==> src/rtl/clock_monitor_pkg.sv <==
// ---------------------------------------------------------------------------
// clock_monitor_pkg
// Shared definitions for the clock monitor: the monitor state enumeration and
// the default values of the monitor parameters.
// ---------------------------------------------------------------------------
package clock_monitor_pkg;

  localparam int DEF_CNT_W       = 16;
  localparam int DEF_MIN_PERIOD  = 4;
  localparam int DEF_MAX_PERIOD  = 64;
  localparam int DEF_TIMEOUT     = 256;
  localparam int DEF_LOCK_COUNT  = 4;
  localparam int DEF_SYNC_STAGES = 2;

  typedef enum logic [2:0] {
    ST_IDLE      = 3'd0,
    ST_WAIT_EDGE = 3'd1,
    ST_MEASURE   = 3'd2,
    ST_LOCKED    = 3'd3,
    ST_LOST      = 3'd4
  } mon_state_t;

endpackage

==> src/rtl/sync_edge_detect.sv <==
// ---------------------------------------------------------------------------
// sync_edge_detect
// Brings an asynchronous level into the CLOCK domain through a SYNC_STAGES
// flop chain and produces a registered one-cycle pulse on each rising edge of
// the synchronized level. Rise latency from the async input is SYNC_STAGES+1
// CLOCK cycles.
//
// Ports:
//   CLOCK      in   sampling clock
//   RESET_N    in   asynchronous active-low reset (chain and pulse clear to 0)
//   async_sig  in   asynchronous input level
//   rise       out  one-cycle pulse per detected rising edge
// ---------------------------------------------------------------------------
module sync_edge_detect
  import clock_monitor_pkg::*;
#(
  parameter int SYNC_STAGES = DEF_SYNC_STAGES  // must be >= 2
) (
  input  logic CLOCK,
  input  logic RESET_N,
  input  logic async_sig,
  output logic rise
);

  logic [SYNC_STAGES-1:0] sync_chain;
  logic                   sync_d;
  logic                   rise_reg;

  always_ff @(posedge CLOCK or negedge RESET_N) begin
    if (!RESET_N) begin
      sync_chain <= '0;
      sync_d     <= 1'b0;
      rise_reg   <= 1'b0;
    end else begin
      sync_chain <= {sync_chain[SYNC_STAGES-2:0], async_sig};
      sync_d     <= sync_chain[SYNC_STAGES-1];
      rise_reg   <= sync_chain[SYNC_STAGES-1] & ~sync_d;
    end
  end

  assign rise = rise_reg;

endmodule

==> src/rtl/clock_monitor.sv <==
// ---------------------------------------------------------------------------
// clock_monitor
// Watches a generated clock (MON_CLK) from the CLOCK domain. Measures the
// MON_CLK period in CLOCK cycles, declares lock after LOCK_COUNT consecutive
// in-range periods, flags loss of clock after TIMEOUT cycles without a rising
// edge, and keeps sticky too-slow / too-fast error flags.
//
// Parameter constraints: MIN_PERIOD >= 4, MAX_PERIOD < TIMEOUT < 2**CNT_W,
// SYNC_STAGES >= 2.
//
// Ports:
//   CLOCK         in   system clock (only clock of the block)
//   RESET_N       in   asynchronous active-low reset
//   ENABLE        in   monitor enable; low forces IDLE and clears all status
//   MON_CLK       in   clock under test, asynchronous to CLOCK
//   PERIOD        out  last measured period in CLOCK cycles
//   PERIOD_VALID  out  one-cycle pulse when PERIOD updates
//   LOCKED        out  monitored clock stable and in range
//   LOST          out  no rising edge for TIMEOUT cycles
//   ERR_SLOW      out  sticky: a period exceeded MAX_PERIOD
//   ERR_FAST      out  sticky: a period was below MIN_PERIOD
// ---------------------------------------------------------------------------
module clock_monitor
  import clock_monitor_pkg::*;
#(
  parameter int CNT_W       = DEF_CNT_W,
  parameter int MIN_PERIOD  = DEF_MIN_PERIOD,
  parameter int MAX_PERIOD  = DEF_MAX_PERIOD,
  parameter int TIMEOUT     = DEF_TIMEOUT,
  parameter int LOCK_COUNT  = DEF_LOCK_COUNT,
  parameter int SYNC_STAGES = DEF_SYNC_STAGES
) (
  input  logic             CLOCK,
  input  logic             RESET_N,
  input  logic             ENABLE,
  input  logic             MON_CLK,
  output logic [CNT_W-1:0] PERIOD,
  output logic             PERIOD_VALID,
  output logic             LOCKED,
  output logic             LOST,
  output logic             ERR_SLOW,
  output logic             ERR_FAST
);

  localparam int LOCK_W = $clog2(LOCK_COUNT + 1);

  localparam logic [CNT_W-1:0]  MIN_C       = CNT_W'(MIN_PERIOD);
  localparam logic [CNT_W-1:0]  MAX_C       = CNT_W'(MAX_PERIOD);
  localparam logic [CNT_W-1:0]  TIMEOUT_C   = CNT_W'(TIMEOUT);
  localparam logic [LOCK_W-1:0] LOCK_LAST_C = LOCK_W'(LOCK_COUNT - 1);

  logic mon_edge;

  sync_edge_detect #(
    .SYNC_STAGES(SYNC_STAGES)
  ) u_sync_edge_detect (
    .CLOCK    (CLOCK),
    .RESET_N  (RESET_N),
    .async_sig(MON_CLK),
    .rise     (mon_edge)
  );

  mon_state_t        state_reg, state_next;
  logic [CNT_W-1:0]  cnt_reg, cnt_next;
  logic [CNT_W-1:0]  period_reg, period_next;
  logic [LOCK_W-1:0] lock_cnt_reg, lock_cnt_next;
  logic              period_valid_reg, period_valid_next;
  logic              err_slow_reg, err_slow_next;
  logic              err_fast_reg, err_fast_next;
  logic              locked_reg, lost_reg;

  logic too_slow;
  logic too_fast;
  logic in_range;
  logic timeout_hit;

  // The value of cnt at the edge cycle is the measured period.
  assign too_slow    = (cnt_reg > MAX_C);
  assign too_fast    = (cnt_reg < MIN_C);
  assign in_range    = !too_slow && !too_fast;
  assign timeout_hit = (cnt_reg == TIMEOUT_C);

  always_comb begin
    state_next        = state_reg;
    lock_cnt_next     = lock_cnt_reg;
    period_next       = period_reg;
    period_valid_next = 1'b0;
    err_slow_next     = err_slow_reg;
    err_fast_next     = err_fast_reg;

    // Free-running period counter: restarts at 1 on every edge, saturates.
    if (mon_edge) begin
      cnt_next = CNT_W'(1);
    end else if (cnt_reg != '1) begin
      cnt_next = cnt_reg + CNT_W'(1);
    end else begin
      cnt_next = cnt_reg;
    end

    // In every state the edge test comes before the timeout test, so an edge
    // coinciding with cnt == TIMEOUT keeps the monitor out of LOST.
    case (state_reg)
      ST_IDLE: begin
        cnt_next   = '0;
        state_next = ST_WAIT_EDGE;
      end

      // The interval before the first edge is partial and never reported.
      ST_WAIT_EDGE: begin
        if (mon_edge) begin
          state_next = ST_MEASURE;
        end else if (timeout_hit) begin
          state_next = ST_LOST;
        end
      end

      ST_MEASURE: begin
        if (mon_edge) begin
          period_valid_next = 1'b1;
          period_next       = cnt_reg;
          if (in_range) begin
            lock_cnt_next = lock_cnt_reg + LOCK_W'(1);
            if (lock_cnt_reg == LOCK_LAST_C) begin
              state_next = ST_LOCKED;
            end
          end else begin
            lock_cnt_next = '0;
            err_slow_next = err_slow_reg | too_slow;
            err_fast_next = err_fast_reg | too_fast;
          end
        end else if (timeout_hit) begin
          state_next    = ST_LOST;
          lock_cnt_next = '0;
        end
      end

      ST_LOCKED: begin
        if (mon_edge) begin
          period_valid_next = 1'b1;
          period_next       = cnt_reg;
          if (!in_range) begin
            state_next    = ST_MEASURE;
            lock_cnt_next = '0;
            err_slow_next = err_slow_reg | too_slow;
            err_fast_next = err_fast_reg | too_fast;
          end
        end else if (timeout_hit) begin
          state_next    = ST_LOST;
          lock_cnt_next = '0;
        end
      end

      // The recovering edge only restarts measurement; its interval spans
      // the outage and is not reported.
      ST_LOST: begin
        if (mon_edge) begin
          state_next    = ST_MEASURE;
          lock_cnt_next = '0;
        end
      end

      default: begin
        state_next = ST_IDLE;
      end
    endcase

    // Disable overrides everything above.
    if (!ENABLE) begin
      state_next        = ST_IDLE;
      cnt_next          = '0;
      lock_cnt_next     = '0;
      period_next       = '0;
      period_valid_next = 1'b0;
      err_slow_next     = 1'b0;
      err_fast_next     = 1'b0;
    end
  end

  always_ff @(posedge CLOCK or negedge RESET_N) begin
    if (!RESET_N) begin
      state_reg        <= ST_IDLE;
      cnt_reg          <= '0;
      lock_cnt_reg     <= '0;
      period_reg       <= '0;
      period_valid_reg <= 1'b0;
      err_slow_reg     <= 1'b0;
      err_fast_reg     <= 1'b0;
      locked_reg       <= 1'b0;
      lost_reg         <= 1'b0;
    end else begin
      state_reg        <= state_next;
      cnt_reg          <= cnt_next;
      lock_cnt_reg     <= lock_cnt_next;
      period_reg       <= period_next;
      period_valid_reg <= period_valid_next;
      err_slow_reg     <= err_slow_next;
      err_fast_reg     <= err_fast_next;
      // Status flags are registered from the next state so they change in
      // the same cycle as PERIOD_VALID.
      locked_reg       <= (state_next == ST_LOCKED);
      lost_reg         <= (state_next == ST_LOST);
    end
  end

  assign PERIOD       = period_reg;
  assign PERIOD_VALID = period_valid_reg;
  assign LOCKED       = locked_reg;
  assign LOST         = lost_reg;
  assign ERR_SLOW     = err_slow_reg;
  assign ERR_FAST     = err_fast_reg;

endmodule

==> config.mk <==
export PLATFORM = ihp-sg13g2
export DESIGN_NAME = clock_monitor
export DESIGN_NICKNAME = d
export VERILOG_FILES = /design/src/rtl/clock_monitor_pkg.sv /design/src/rtl/sync_edge_detect.sv /design/src/rtl/clock_monitor.sv
export SDC_FILE = /design/constraint.sdc
export NUM_CORES = 1
export LEC_CHECK = 0
export ABC_AREA = 1
export BUFFER_PORTS_ARGS = -buffer_cell sg13g2_buf_2
export CAP_MARGIN = 20
export CELL_PAD_IN_SITES_DETAIL_PLACEMENT = 0
export CELL_PAD_IN_SITES_GLOBAL_PLACEMENT = 1
export CORE_MARGIN = 24
export CORE_UTILIZATION = 49
export CTS_CLUSTER_SIZE = 6
export DETAILED_ROUTE_END_ITERATION = 8
export PLACE_DENSITY_LB_ADDON = 0.08
export SLEW_MARGIN = 20
export SYNTH_ARGS = -nofsm -noshare
export SYNTH_HDL_FRONTEND = slang
export SYNTH_SLANG_ARGS = --single-unit
==> constraint.sdc <==
create_clock -name CLOCK -period 3.2 [get_ports CLOCK]
set_clock_uncertainty 0.1 [all_clocks]
set_input_delay 0.64 -clock CLOCK [delete_from_list [all_inputs] [get_ports CLOCK]]
set_output_delay 0.64 -clock CLOCK [all_outputs]
set_load 0.01 [all_outputs]
**Word-level counts from Yosys, hierarchy flattened**

Cells that the tools add are included.

- Logic and storage cells: 80
- Output and inout port bits: 21
- Register bits: 47
- Bits of input ports: 4

- Add/subtract/negate cells: 2
- Reduce and logical (&&, ||, !) cells: 8
- Equality and inequality tests: 16
- Bitwise operators: 4
- $lt $le $gt $ge: 2
- Muxes and demuxes: 36

Operator list:

| cell | number |
|---|---|
| $mux 16 | 7 |
| $mux 3 | 16 |
| $add 16x1->16 const B | 1 |
| $eq 16x9->1 const B | 1 |
| $gt 16x7->1 const B | 1 |
| $lt 16x3->1 const B | 1 |
| $ne 16x16->1 const B | 1 |
| $pmux 3 s5 | 1 |
| $eq 3x2->1 const B | 4 |
| $mux 1 | 11 |
| $pmux 3 s3 | 1 |
| $ne 4x1->1 const B | 2 |
| $eq 3x3->1 const B | 2 |
| $reduce_and 3->1 | 2 |
| $ne 2x2->1 const B | 2 |
| $ne 4x4->1 const B | 1 |
| $add 3x1->3 const B | 1 |
| $eq 3x1->1 const B | 1 |
| $logic_not 3->1 | 1 |
| $ne 3x2->1 const B | 1 |
| $logic_not 1->1 | 2 |
| $ne 2x1->1 const B | 1 |
| $or 1x1->1 | 2 |
| $reduce_and 2->1 | 1 |
| other kinds (4) | 4 |

**Logic depth before layout (Yosys ltp)**

Gate-level depths: netlist (run 1).

- Depth in word-level cells: 8
- Depth in mapped cells: 10
- Mapped depth without buffers: 10

**Cells and area by module**

A second synthesis (run 1) with hierarchy kept.

- Cells, all modules: 246
- Area total of the unflattened synthesis: 3,862.9 µm²

By module, submodules not included:

| module | seq. area each (µm²) | area an instance (µm²) | cells an instance | times used |
|---|---|---|---|---|
| clock_monitor | 2,057.5 | 3,648.8 | 240 | 1 |
| sync_edge_detect | 196.0 | 214.1 | 6 | 1 |

**Least setup slack after synthesis (run 1)**

Ideal clock, no wire load.

- Path type: in2reg
- Start: in ENABLE
- End: reg cnt_reg[5]
- Stages on the path: 7
- Required time: 2.980 ns
- Arrival: 1.355 ns
- Buffers on the path: 1
- Setup slack: 1.625 ns
- Setup time: 0.120 ns
- Cells stage by stage: inv_1 -> nor2_1 -> nand2_1 -> inv_1 -> buf_1 -> nand3_1 -> nand2_1

- Longest elaborated chain between the ends: 1
- Elaborated cells on any way between the ends: 2
- Those cells by class: eq/ne (1); mux (1)

Ends and longest elaborated chain:

| element | RTL line | RTL |
|---|---|---|
| start, declared | clock_monitor.sv:35 | `input logic ENABLE,` |
| $ne 4x1->1 (no line) or $mux 16 (tied branches) | n/a |  |
| end signal, assigned | clock_monitor.sv:192 | `cnt_reg <= cnt_next;` |
| end, declared | clock_monitor.sv:64 | `logic [CNT_W-1:0] cnt_reg, cnt_next;` |

Several ways; a longest one is shown, not always the timed one.
A chain may end at the register's enable or synchronous reset.

**Final worst setup path (run 1)**

- Start: reg cnt_reg[2]
- End: reg cnt_reg[2]

- Longest elaborated chain between the ends: 5
- Elaborated cells on any way between the ends: 7
- Those cells by class: add/sub (1); eq/ne (2); mux (4)

Ends and longest elaborated chain:

| element | RTL line | RTL |
|---|---|---|
| $add 16x1->16 | clock_monitor.sv:95 | `cnt_next = cnt_reg + CNT_W'(1);` |
| $mux 16 | clock_monitor.sv:94 | `end else if (cnt_reg != '1) begin` |
| $mux 16 | clock_monitor.sv:92 | `if (mon_edge) begin` |
| $mux 16 | clock_monitor.sv:102 | `case (state_reg)` |
| $mux 16 | clock_monitor.sv:168 | `if (!ENABLE) begin` |

Several ways; a longest one is shown, not always the timed one. The select of a mux whose other input is x is not followed.

==> results.py, run 1 <==
metrics = {
    "sta": {
        "slew_viol_final": 0,
        "clock.fmax_mhz": 563,
        "slew-limit-headroom_pct": 88.9,
        "min_period_ns": 1.78,
        "fin_ws_ns": 1.42,
        "timing.final.crit_share_pct": 55.5,
        "setup-violations-final": 0,
        "grt_setup_unrepaired": "no",
        "tightest_slew_ns": 0.278,
        "finalSetupTns_ns": 0,
        "finalHoldViolCount": 0,
        "hold_ws_ns": 0.102,
        "fanout_violations": 0,
    },
    "finish": {
        "drive_above_1_share_pct": 11.7,
        "nNetsFinal": 319,
        "area_growth_syn_to_layout_pct": 10.7,
        "fill_cells": 456,
        "fin_area_um2": 4470,
        "insertedDiodeCount": 0,
    },
    "clock_network": {
        "clk_pin_slew_ns": 0.05,
        "cts_tree": "built",
        "clk_latency_ns": 0.23,
        "clockRootBuffer": "buf_4",
        "cts.repair.resized": 0,
        "htreeDepth": 3,
        "cts_hold_buf": 0,
        "cts_buffers": 9,
        "postCtsSetupRepairBufs": 0,
        "cts_sinks": 46,
        "clockBufferDepth": 2,
    },
    "routing": {
        "post_drt_wl_per_cell_um": 22.0,
        "drt_iter0_markers": 76,
        "drtPass1Iterations": 4,
        "drc_errors": 0,
        "drtAntennaViolNets": 0,
        "vias": 1844,
        "wl_um": 6930,
        "routed_via_density": 5.85,
    },
    "worst_hold_path": {
        "hold_path_class": "reg2reg",
        "min_from": "u_sync_edge_detect.sync_chain[0]",
        "whs_path_depth": 0,
        "worst_hold_path.endpoint": "u_sync_edge_detect.sync_chain[1]",
    },
    "setup_path": {
        "r2r_end": "cnt_reg[2]",
        "crit_path_max_fanout": 8,
        "cp-end-kind": "register",
        "reg2reg_depth": 9,
        "worstReg2RegStart": "cnt_reg[2]",
        "required_ns": 3.21,
        "critPathKind": "reg2reg",
        "rrSetupSlack_ns": 1.42,
        "crit_arrival_ns": 1.79,
        "critPathLaunchType": "register",
    },
    "yosys": {
        "syn_nets": 274,
        "syn_inst": 270,
        "ys_ff_latch": 46,
        "ys_warn_count": 1,
        "seq_area_frac_synth_pct": 55.9,
        "syn_area_per_cell_um2": 14.9,
        "netlist-cell-type-count": 17,
        "syn_area_um2": 4030,
    },
    "job": {
        "cap_violations": 0,
    },
    "floorplan": {
        "start_util_pct": 51.1,
        "ios": 25,
        "core_um2": 7890,
        "rows": 23,
        "fp.dieH_um": 139,
        "die_w_um": 139,
        "dieArea_um2": 19200,
        "well_tap_count": 0,
    },
    "global_routing": {
        "grt_pass1_wl_um": 11300,
        "antenna_found_initial": 0,
        "grt_pass1_vias": 1951,
        "grt_usage_pct": 5.15,
        "grt_max_degree": 9,
        "gr-total-overflow": 0,
    },
    "power_and_ir_drop": {
        "leakage_nw": 229,
        "ir_worst_vdd_v": 0.00205,
        "power.total_mw": 1.05,
        "power_density_nw_per_um2": 236,
    },
    "placement": {
        "dp_slack_ns": 1.27,
        "dpl-instance-area_um2": 4320,
        "dp.final_hpwl_um": 5390,
        "gp_congestion": 0.498,
        "port_buffers": 24,
    },
    "run_status": {
        "status": "completed",
    },
}
[cell type report]
type	count	area [um2]	share of cell area, %
clock buffer	9	131	2.93
clock inverter	2	10.9	0.244
sequential	46	2250	50.5
timing repair buffer	38	319	7.15
inverter	37	201	4.51
multi-input combinational	183	1550	34.7
[critical path, cell delays in order, from the launching register on]
cell and delay, ns:
dfrbpq_1 0.25, nand3_1 0.28, nor3_2 0.18, nand4_1 0.26
nor2_2 0.12, nand3_1 0.13, nor2_2 0.08, nand2_2 0.06
buf_1 0.15, nand2_1 0.06
[power breakdown]
part | switching [mW] | internal (mW) | total [mW]
sequential | 0.00312 | 0.781 | 0.784
clock | 0.127 | 0.105 | 0.232
combinational | 0.0246 | 0.0131 | 0.0377
total | 0.155 | 0.899 | 1.05
[Yosys cell counts]
master	number	share of area [%]
nand2b_1	13	2.9
nor3_2	1	0.40
nand2_1	55	9.9
nor4_1	1	0.27
inv_1	37	5.0
nand2_2	1	0.27
nand3_1	20	4.5
a21oi_1	15	3.4
xnor2_1	2	0.72
dfrbpq_1	46	56
nand4_1	5	1.3
nor2b_1	6	1.3
buf_1	4	0.72
nor2_1	25	4.5
nor3_1	14	3.1
o21ai_1	23	5.2
nor2_2	2	0.54
[cells in the final DEF, fill, tap and decap left out]
cell,instances
inv_1,39
buf_1,14
nand2_1,55
nand3_1,20
nor3_1,14
buf_2,24
nand2b_1,13
nor4_1,1
nor3_2,1
dfrbpq_1,46
buf_4,9
nor2_1,25
nor2b_1,6
nand4_1,5
a21oi_1,15
o21ai_1,23
nand2_2,1
xnor2_1,2
nor2_2,2
[metrics by stage]
stage / std cells / util [%]
finish: 315 / 56.6
detailed placement: 304 / 54.8
floorplan: 270 / -
global placement: 304 / 54.8
CTS: 315 / 56.6
global route: 315 / 56.6
[kinds of logic after synthesis]
family                 Yosys count  share of synthesized area, %
AO/OA/AOI/OAI                   38                          8.55
XOR/XNOR                         2                         0.720
buffers and inverters           41                          5.71
flip-flops                      46                          55.9
AND/OR/NAND/NOR                143                          29.1
[per-layer routing]
layer	vias to the layer above	part of all wire (%)	wire, um	GRT usage (%)
Metal1	994	-	-	-
Metal2	835	45	3100	10.7
Metal3	15	54	3740	9.92
Metal4	0	1.4	95	0
Metal5	-	0	0	0
[worst max-delay path by stage]
stage | depth (start not counted) | slack [ns] | startpoint | end
finish | 9 | 1.42 | cnt_reg[2] | cnt_reg[2]
global placement | 10 | 1.30 | ENABLE | cnt_reg[7]
CTS | 9 | 1.42 | cnt_reg[2] | cnt_reg[2]
detailed placement | 10 | 1.27 | ENABLE | cnt_reg[2]
global route | 9 | 1.26 | cnt_reg[2] | cnt_reg[2]
floorplan | 7 | 1.63 | ENABLE | cnt_reg[5]
Note: power is estimated with default switching activity, not from simulation.
==> run 2: changes to the inputs <==
--- a/config.mk
+++ b/config.mk
@@ -11,7 +11,7 @@
 export CELL_PAD_IN_SITES_DETAIL_PLACEMENT = 0
 export CELL_PAD_IN_SITES_GLOBAL_PLACEMENT = 1
 export CORE_MARGIN = 24
-export CORE_UTILIZATION = 49
+export CORE_UTILIZATION = 45
 export CTS_CLUSTER_SIZE = 6
 export DETAILED_ROUTE_END_ITERATION = 8
 export PLACE_DENSITY_LB_ADDON = 0.08
==> constraint.sdc (replaced) <==
create_clock -name CLOCK -period 1.7 [get_ports CLOCK]
set_clock_uncertainty 0.1 [all_clocks]
set_input_delay 0.34 -clock CLOCK [delete_from_list [all_inputs] [get_ports CLOCK]]
set_output_delay 0.34 -clock CLOCK [all_outputs]
set_load 0.01 [all_outputs]
==> run 2 against run 1 <==
Core utilization down 3.8 points. Clock power grew 84%. Global-route usage fell by 0.083 points. Sequential cell count did not move. Critical path type unchanged. Critical endpoint is now cnt_reg[0]. Highest routed layer unchanged.
==> results.py, run 2 (synthesis results as in run 1) <==
metrics = {
    "floorplan": {
        "ios": 25,
        "rows": 24,
        "well_tap_count": 0,
        "die_w_um": 143,
        "start_util_pct": 47.0,
        "core_um2": 8580,
        "dieArea_um2": 20400,
        "fp.dieH_um": 143,
    },
    "placement": {
        "gp_congestion": 0.474,
        "port_buffers": 24,
        "dp_slack_ns": 0.144,
        "dp.final_hpwl_um": 5590,
        "dp.cells": 311,
    },
    "power_and_ir_drop": {
        "p_sw_mw": 0.281,
        "p_int_mw": 1.69,
        "power.total_mw": 1.98,
        "pwr-share-seq_pct": 74.7,
        "power_density_nw_per_um2": 436,
        "p_comb_share_pct": 3.7,
        "ir_worst_vdd_v": 0.00610,
        "switching_share_pct": 14.2,
        "clockPowerShare_pct": 21.6,
        "leakage_nw": 268,
    },
    "sta": {
        "fanout_violations": 0,
        "hold_ws_ns": 0.0965,
        "grt_setup_unrepaired": "no",
        "tightest_slew_ns": 0.235,
        "slew_viol_final": 0,
        "timing.final.crit_share_pct": 90.2,
        "setup-violations-final": 0,
        "slew-limit-headroom_pct": 90.6,
        "fin_ws_ns": 0.167,
        "min_period_ns": 1.53,
        "finalSetupTns_ns": 0,
        "finalHoldViolCount": 0,
        "clock.fmax_mhz": 652,
    },
    "setup_path": {
        "critPathMaxStageDelay_ns": 0.26,
        "crit_arrival_ns": 1.54,
        "rrSetupSlack_ns": 0.17,
        "reg2reg_depth": 9,
        "critPathKind": "reg2reg",
        "critPathLaunchType": "register",
        "crit_path_max_fanout": 6,
        "required_ns": 1.71,
        "cpMaxStageDelayCell": "dfrbpq_1",
        "r2r_end": "cnt_reg[0]",
        "worstReg2RegStart": "cnt_reg[2]",
        "cp-end-kind": "register",
        "crit_chain": "nand3_1 -> nor3_2 -> nand4_1 -> nor2_2 -> nand3_1 -> nor2_2 -> nand2_2 -> buf_1 -> nand2_1",
    },
    "finish": {
        "nNetsFinal": 327,
        "insertedDiodeCount": 0,
        "mostFrequentLayoutCells": "54 x nand2_1, 46 x dfrbpq_1, 39 x inv_1",
        "area_growth_syn_to_layout_pct": 12.4,
        "stdcell_count": 323,
        "drive_above_1_share_pct": 12.7,
        "final_common_cell": "nand2_1",
    },
    "worst_hold_path": {
        "hold_path_class": "reg2reg",
        "whs_path_depth": 0,
        "min_from": "u_sync_edge_detect.sync_chain[0]",
        "worst_hold_path.endpoint": "u_sync_edge_detect.sync_chain[1]",
    },
    "clock_network": {
        "clockRootBuffer": "buf_4",
        "cts_sinks": 46,
        "htreeDepth": 3,
        "clk_latency_ns": 0.23,
        "clk_pin_slew_ns": 0.04,
        "cts_tree": "built",
        "clockBufferDepth": 2,
        "cts_buffers": 9,
    },
    "global_routing": {
        "antenna_found_initial": 0,
        "grt_pass1_vias": 2007,
        "grt_usage_pct": 5.06,
        "gr-total-overflow": 0,
        "grt_max_degree": 9,
        "grt_pass1_wl_um": 11600,
    },
    "routing": {
        "drc_errors": 0,
        "drtPass1Iterations": 4,
        "wl_um": 7030,
        "vias": 1861,
        "routed_via_density": 5.76,
        "drtAntennaViolNets": 0,
        "post_drt_wl_per_cell_um": 21.7,
        "drt_iter0_markers": 150,
    },
    "run_status": {
        "status": "completed",
    },
    "job": {
        "cap_violations": 0,
    },
}
## run 2: what timing repair did
| action | in CTS | in global routing |
|---|---|---|
| resized for setup | 0 | 1 |
| endpoints found under the setup margin | 0 | 6 |
| setup buffers | 0 | 1 |
| hold buffers | 0 | 0 |
| endpoints found under the hold margin | 0 | 0 |
## run 2: layer usage
metal	routed length (um)	GRT usage (%)
Metal4	69	0
Metal5	0	0
Metal2	3160	11.0
Metal3	3790	9.42
## run 2: worst max-delay path by stage
stage / start / end
2_1_floorplan: cnt_reg[2] / cnt_reg[0]
3_3_place_gp: cnt_reg[3] / cnt_reg[2]
3_5_place_dp: cnt_reg[3] / cnt_reg[0]
4_1_cts: cnt_reg[3] / cnt_reg[0]
5_1_grt: cnt_reg[2] / cnt_reg[0]
6_report: cnt_reg[2] / cnt_reg[0]
## run 2: worst max-delay path, delay by kind of cell (launching register included)
family | cells | cell delay [ns]
AND/OR/NAND/NOR | 8 | 0.92
flip-flops | 1 | 0.26
buffers and inverters | 1 | 0.13
## run 2: layout make-up
class / count / area (um2)
Clock inverter: 2 / 10.9
Multi-Input combinational cell: 183 / 1550
Fill cell: 504 / 4050
Inverter: 37 / 201
Clock buffer: 9 / 131
Sequential cell: 46 / 2250
Timing Repair Buffer: 46 / 383
## run 2: metrics by stage
| stage | util, % | area (um2) |
|---|---|---|
| global placement | 51.1 | 4380 |
| CTS | 52.7 | 4520 |
| global route | 52.8 | 4530 |
| finish | 52.8 | 4530 |
| detailed placement | 51.1 | 4380 |
| floorplan | - | 4030 |
## run 2: power by group through the flow
stage,combinational (mW),sequential (mW),clock (mW)
6_report,0.0736,1.48,0.427
5_1_grt,0.0841,1.47,0.484
4_1_cts,0.0747,1.47,0.442
3_5_place_dp,0.0743,1.49,0
3_3_place_gp,0.0757,1.49,0
2_1_floorplan,0.0392,1.49,0
==> run 3: changes to the inputs <==
--- a/config.mk
+++ b/config.mk
@@ -11,7 +11,7 @@
 export CELL_PAD_IN_SITES_DETAIL_PLACEMENT = 0
 export CELL_PAD_IN_SITES_GLOBAL_PLACEMENT = 1
 export CORE_MARGIN = 24
-export CORE_UTILIZATION = 45
+export CORE_UTILIZATION = 41
 export CTS_CLUSTER_SIZE = 6
 export DETAILED_ROUTE_END_ITERATION = 8
 export PLACE_DENSITY_LB_ADDON = 0.08
==> constraint.sdc (replaced) <==
create_clock -name CLOCK -period 1.2 [get_ports CLOCK]
set_clock_uncertainty 0.1 [all_clocks]
set_input_delay 0.24 -clock CLOCK [delete_from_list [all_inputs] [get_ports CLOCK]]
set_output_delay 0.24 -clock CLOCK [all_outputs]
set_load 0.01 [all_outputs]
==> run 3 against run 2 <==
Highest routed layer unchanged. Final cell count is 25% higher. Sequential power is 41% higher. Largest power group unchanged. Register-to-register slack worse by 0.29 ns. Non-clock buffer count is 75 higher. Largest cell class unchanged. Count of clock-buffer cells in the layout is 5 higher. The flow now finishes with violations (negative setup slack).
==> results.py, run 3 (synthesis results as in run 1) <==
metrics = {
    "sta": {
        "clock.fmax_mhz": 756,
        "slew_viol_final": 0,
        "fin_ws_ns": -0.124,
        "fanout_violations": 0,
        "setup-violations-final": 21,
        "tightest_slew_ns": 0.201,
        "min_period_ns": 1.32,
        "finalHoldViolCount": 0,
        "timing.final.crit_share_pct": 110,
        "grt_setup_unrepaired": "yes",
        "slew-limit-headroom_pct": 92.0,
    },
    "routing": {
        "routed_via_density": 5.25,
        "drtPass1Iterations": 4,
        "drc_errors": 0,
        "wl_um": 8510,
        "post_drt_wl_per_cell_um": 21.1,
        "drt_iter0_markers": 68,
        "vias": 2114,
        "drtAntennaViolNets": 0,
    },
    "floorplan": {
        "well_tap_count": 0,
        "die_w_um": 147,
        "rows": 25,
        "fp.dieH_um": 147,
        "start_util_pct": 43.2,
        "core_um2": 9340,
        "dieArea_um2": 21700,
        "ios": 25,
    },
    "clock_network": {
        "clockBufferDepth": 2,
        "htreeDepth": 3,
        "clk_pin_slew_ns": 0.05,
        "cts_buffers": 9,
        "cts_sinks": 46,
        "cts_tree": "built",
        "clockRootBuffer": "buf_4",
        "clk_latency_ns": 0.24,
    },
    "setup_path": {
        "required_ns": 1.21,
        "crit_path_max_fanout": 7,
        "critPathLaunchType": "register",
        "cp-end-kind": "register",
        "crit_arrival_ns": 1.34,
        "critPathKind": "reg2reg",
    },
    "finish": {
        "mostFrequentLayoutCells": "81 x buf_1, 49 x nand2_1, 39 x dfrbpq_1",
        "stdcell_count": 403,
        "insertedDiodeCount": 0,
        "drive_above_1_share_pct": 24.8,
        "area_growth_syn_to_layout_pct": 34.3,
        "final_common_cell": "buf_1",
        "nNetsFinal": 402,
    },
    "placement": {
        "dp_slack_ns": -0.123,
        "dp.cells": 371,
        "dp.final_hpwl_um": 6470,
        "gp_congestion": 0.505,
        "port_buffers": 24,
    },
    "run_status": {
        "status": "finished with violations",
        "violations": "negative setup slack",
    },
    "global_routing": {
        "grt_usage_pct": 5.55,
        "grt_pass1_vias": 2237,
        "grt_pass1_wl_um": 13600,
        "antenna_found_initial": 0,
        "grt_max_degree": 9,
        "gr-total-overflow": 0,
    },
    "worst_hold_path": {
        "hold_path_class": "reg2reg",
    },
    "power_and_ir_drop": {
        "ir_worst_vdd_v": 0.00826,
        "leakage_nw": 270,
        "power_density_nw_per_um2": 540,
    },
    "job": {
        "cap_violations": 0,
    },
}
run 3: changes by cell type in the layout (fill, tap and decap cells not counted), sizes merged:
cell	delta
buf	+79
dlygate4sd3	+1
run 3: metrics by stage:
step	cell area, um2	total power, mW	hold slack [ns]	util (%)	setup TNS (ns)
after CTS	5300	2.94	0.102	56.7	-1.13
after detailed placement	4920	2.25	0.0880	52.7	-1.46
after global placement	4920	2.25	0.0914	52.7	-1.24
after floorplan	4050	2.17	0.0836	-	-1.25
final	5420	2.92	0.0963	58.0	-1.67
after global routing	5420	3.02	0.106	58.0	-3.71
run 3: worst max-delay path, cell delays in order, from the launching register on:
cell and delay (ns):
dfrbpq_2 0.20, nand3_1 0.15, nor3_2 0.11, nand4_1 0.15, nor2_2 0.09, nand3_1 0.13
nor2_2 0.09, nand2_2 0.06, buf_4 0.09, nand2_1 0.03
run 3: cell type report:
class | instances | area [um2]
clock inverters | 2 | 10.9
multi-input cells | 183 | 1710
fillers | 540 | 3930
flip-flops and latches | 46 | 2270
clock buffers | 14 | 167
repair buffers | 121 | 1050
inverters | 37 | 210
run 3: repair_timing:
item / in CTS / in global routing
hold endpoints to repair: 1 / 0
pin swaps: 15 / 14
endpoints found under the setup margin: 24 / 35
hold buffers: 1 / 0
setup buffers: 12 / 6
resized for setup: 24 / 21
run 3: routing by layer:
layer   share of wire (%)  wire [um]  vias up  track usage, %
Metal2                 48       4090      906            12.5
Metal4                2.1        175        0          0.0635
Metal5                  0          0        -               0
Metal3                 50       4240       38            9.84
Metal1                  -          -     1170               -
run 3: path summary, 6_finish.rpt:
check | from | endpoint | slack [ns] | depth (start not counted)
worst max register to register | cnt_reg[2] | cnt_reg[6] | -0.12 | 9
worst min register to register | u_sync_edge_detect.sync_chain[0] | u_sync_edge_detect.sync_chain[1] | 0.1 | 0
min in group asynchronous | RESET_N | state_reg[1] | 0.15 | 1
max in group asynchronous | RESET_N | cnt_reg[10] | 0.56 | 3
worst max-delay path | cnt_reg[2] | cnt_reg[6] | -0.12 | 9
worst min-delay path | u_sync_edge_detect.sync_chain[0] | u_sync_edge_detect.sync_chain[1] | 0.1 | 0
run 3: power by group:
group	switching, mW	internal (mW)
sequential	0.00491	2.08
combinational	0.0847	0.0648
clock	0.359	0.328
total	0.449	2.47
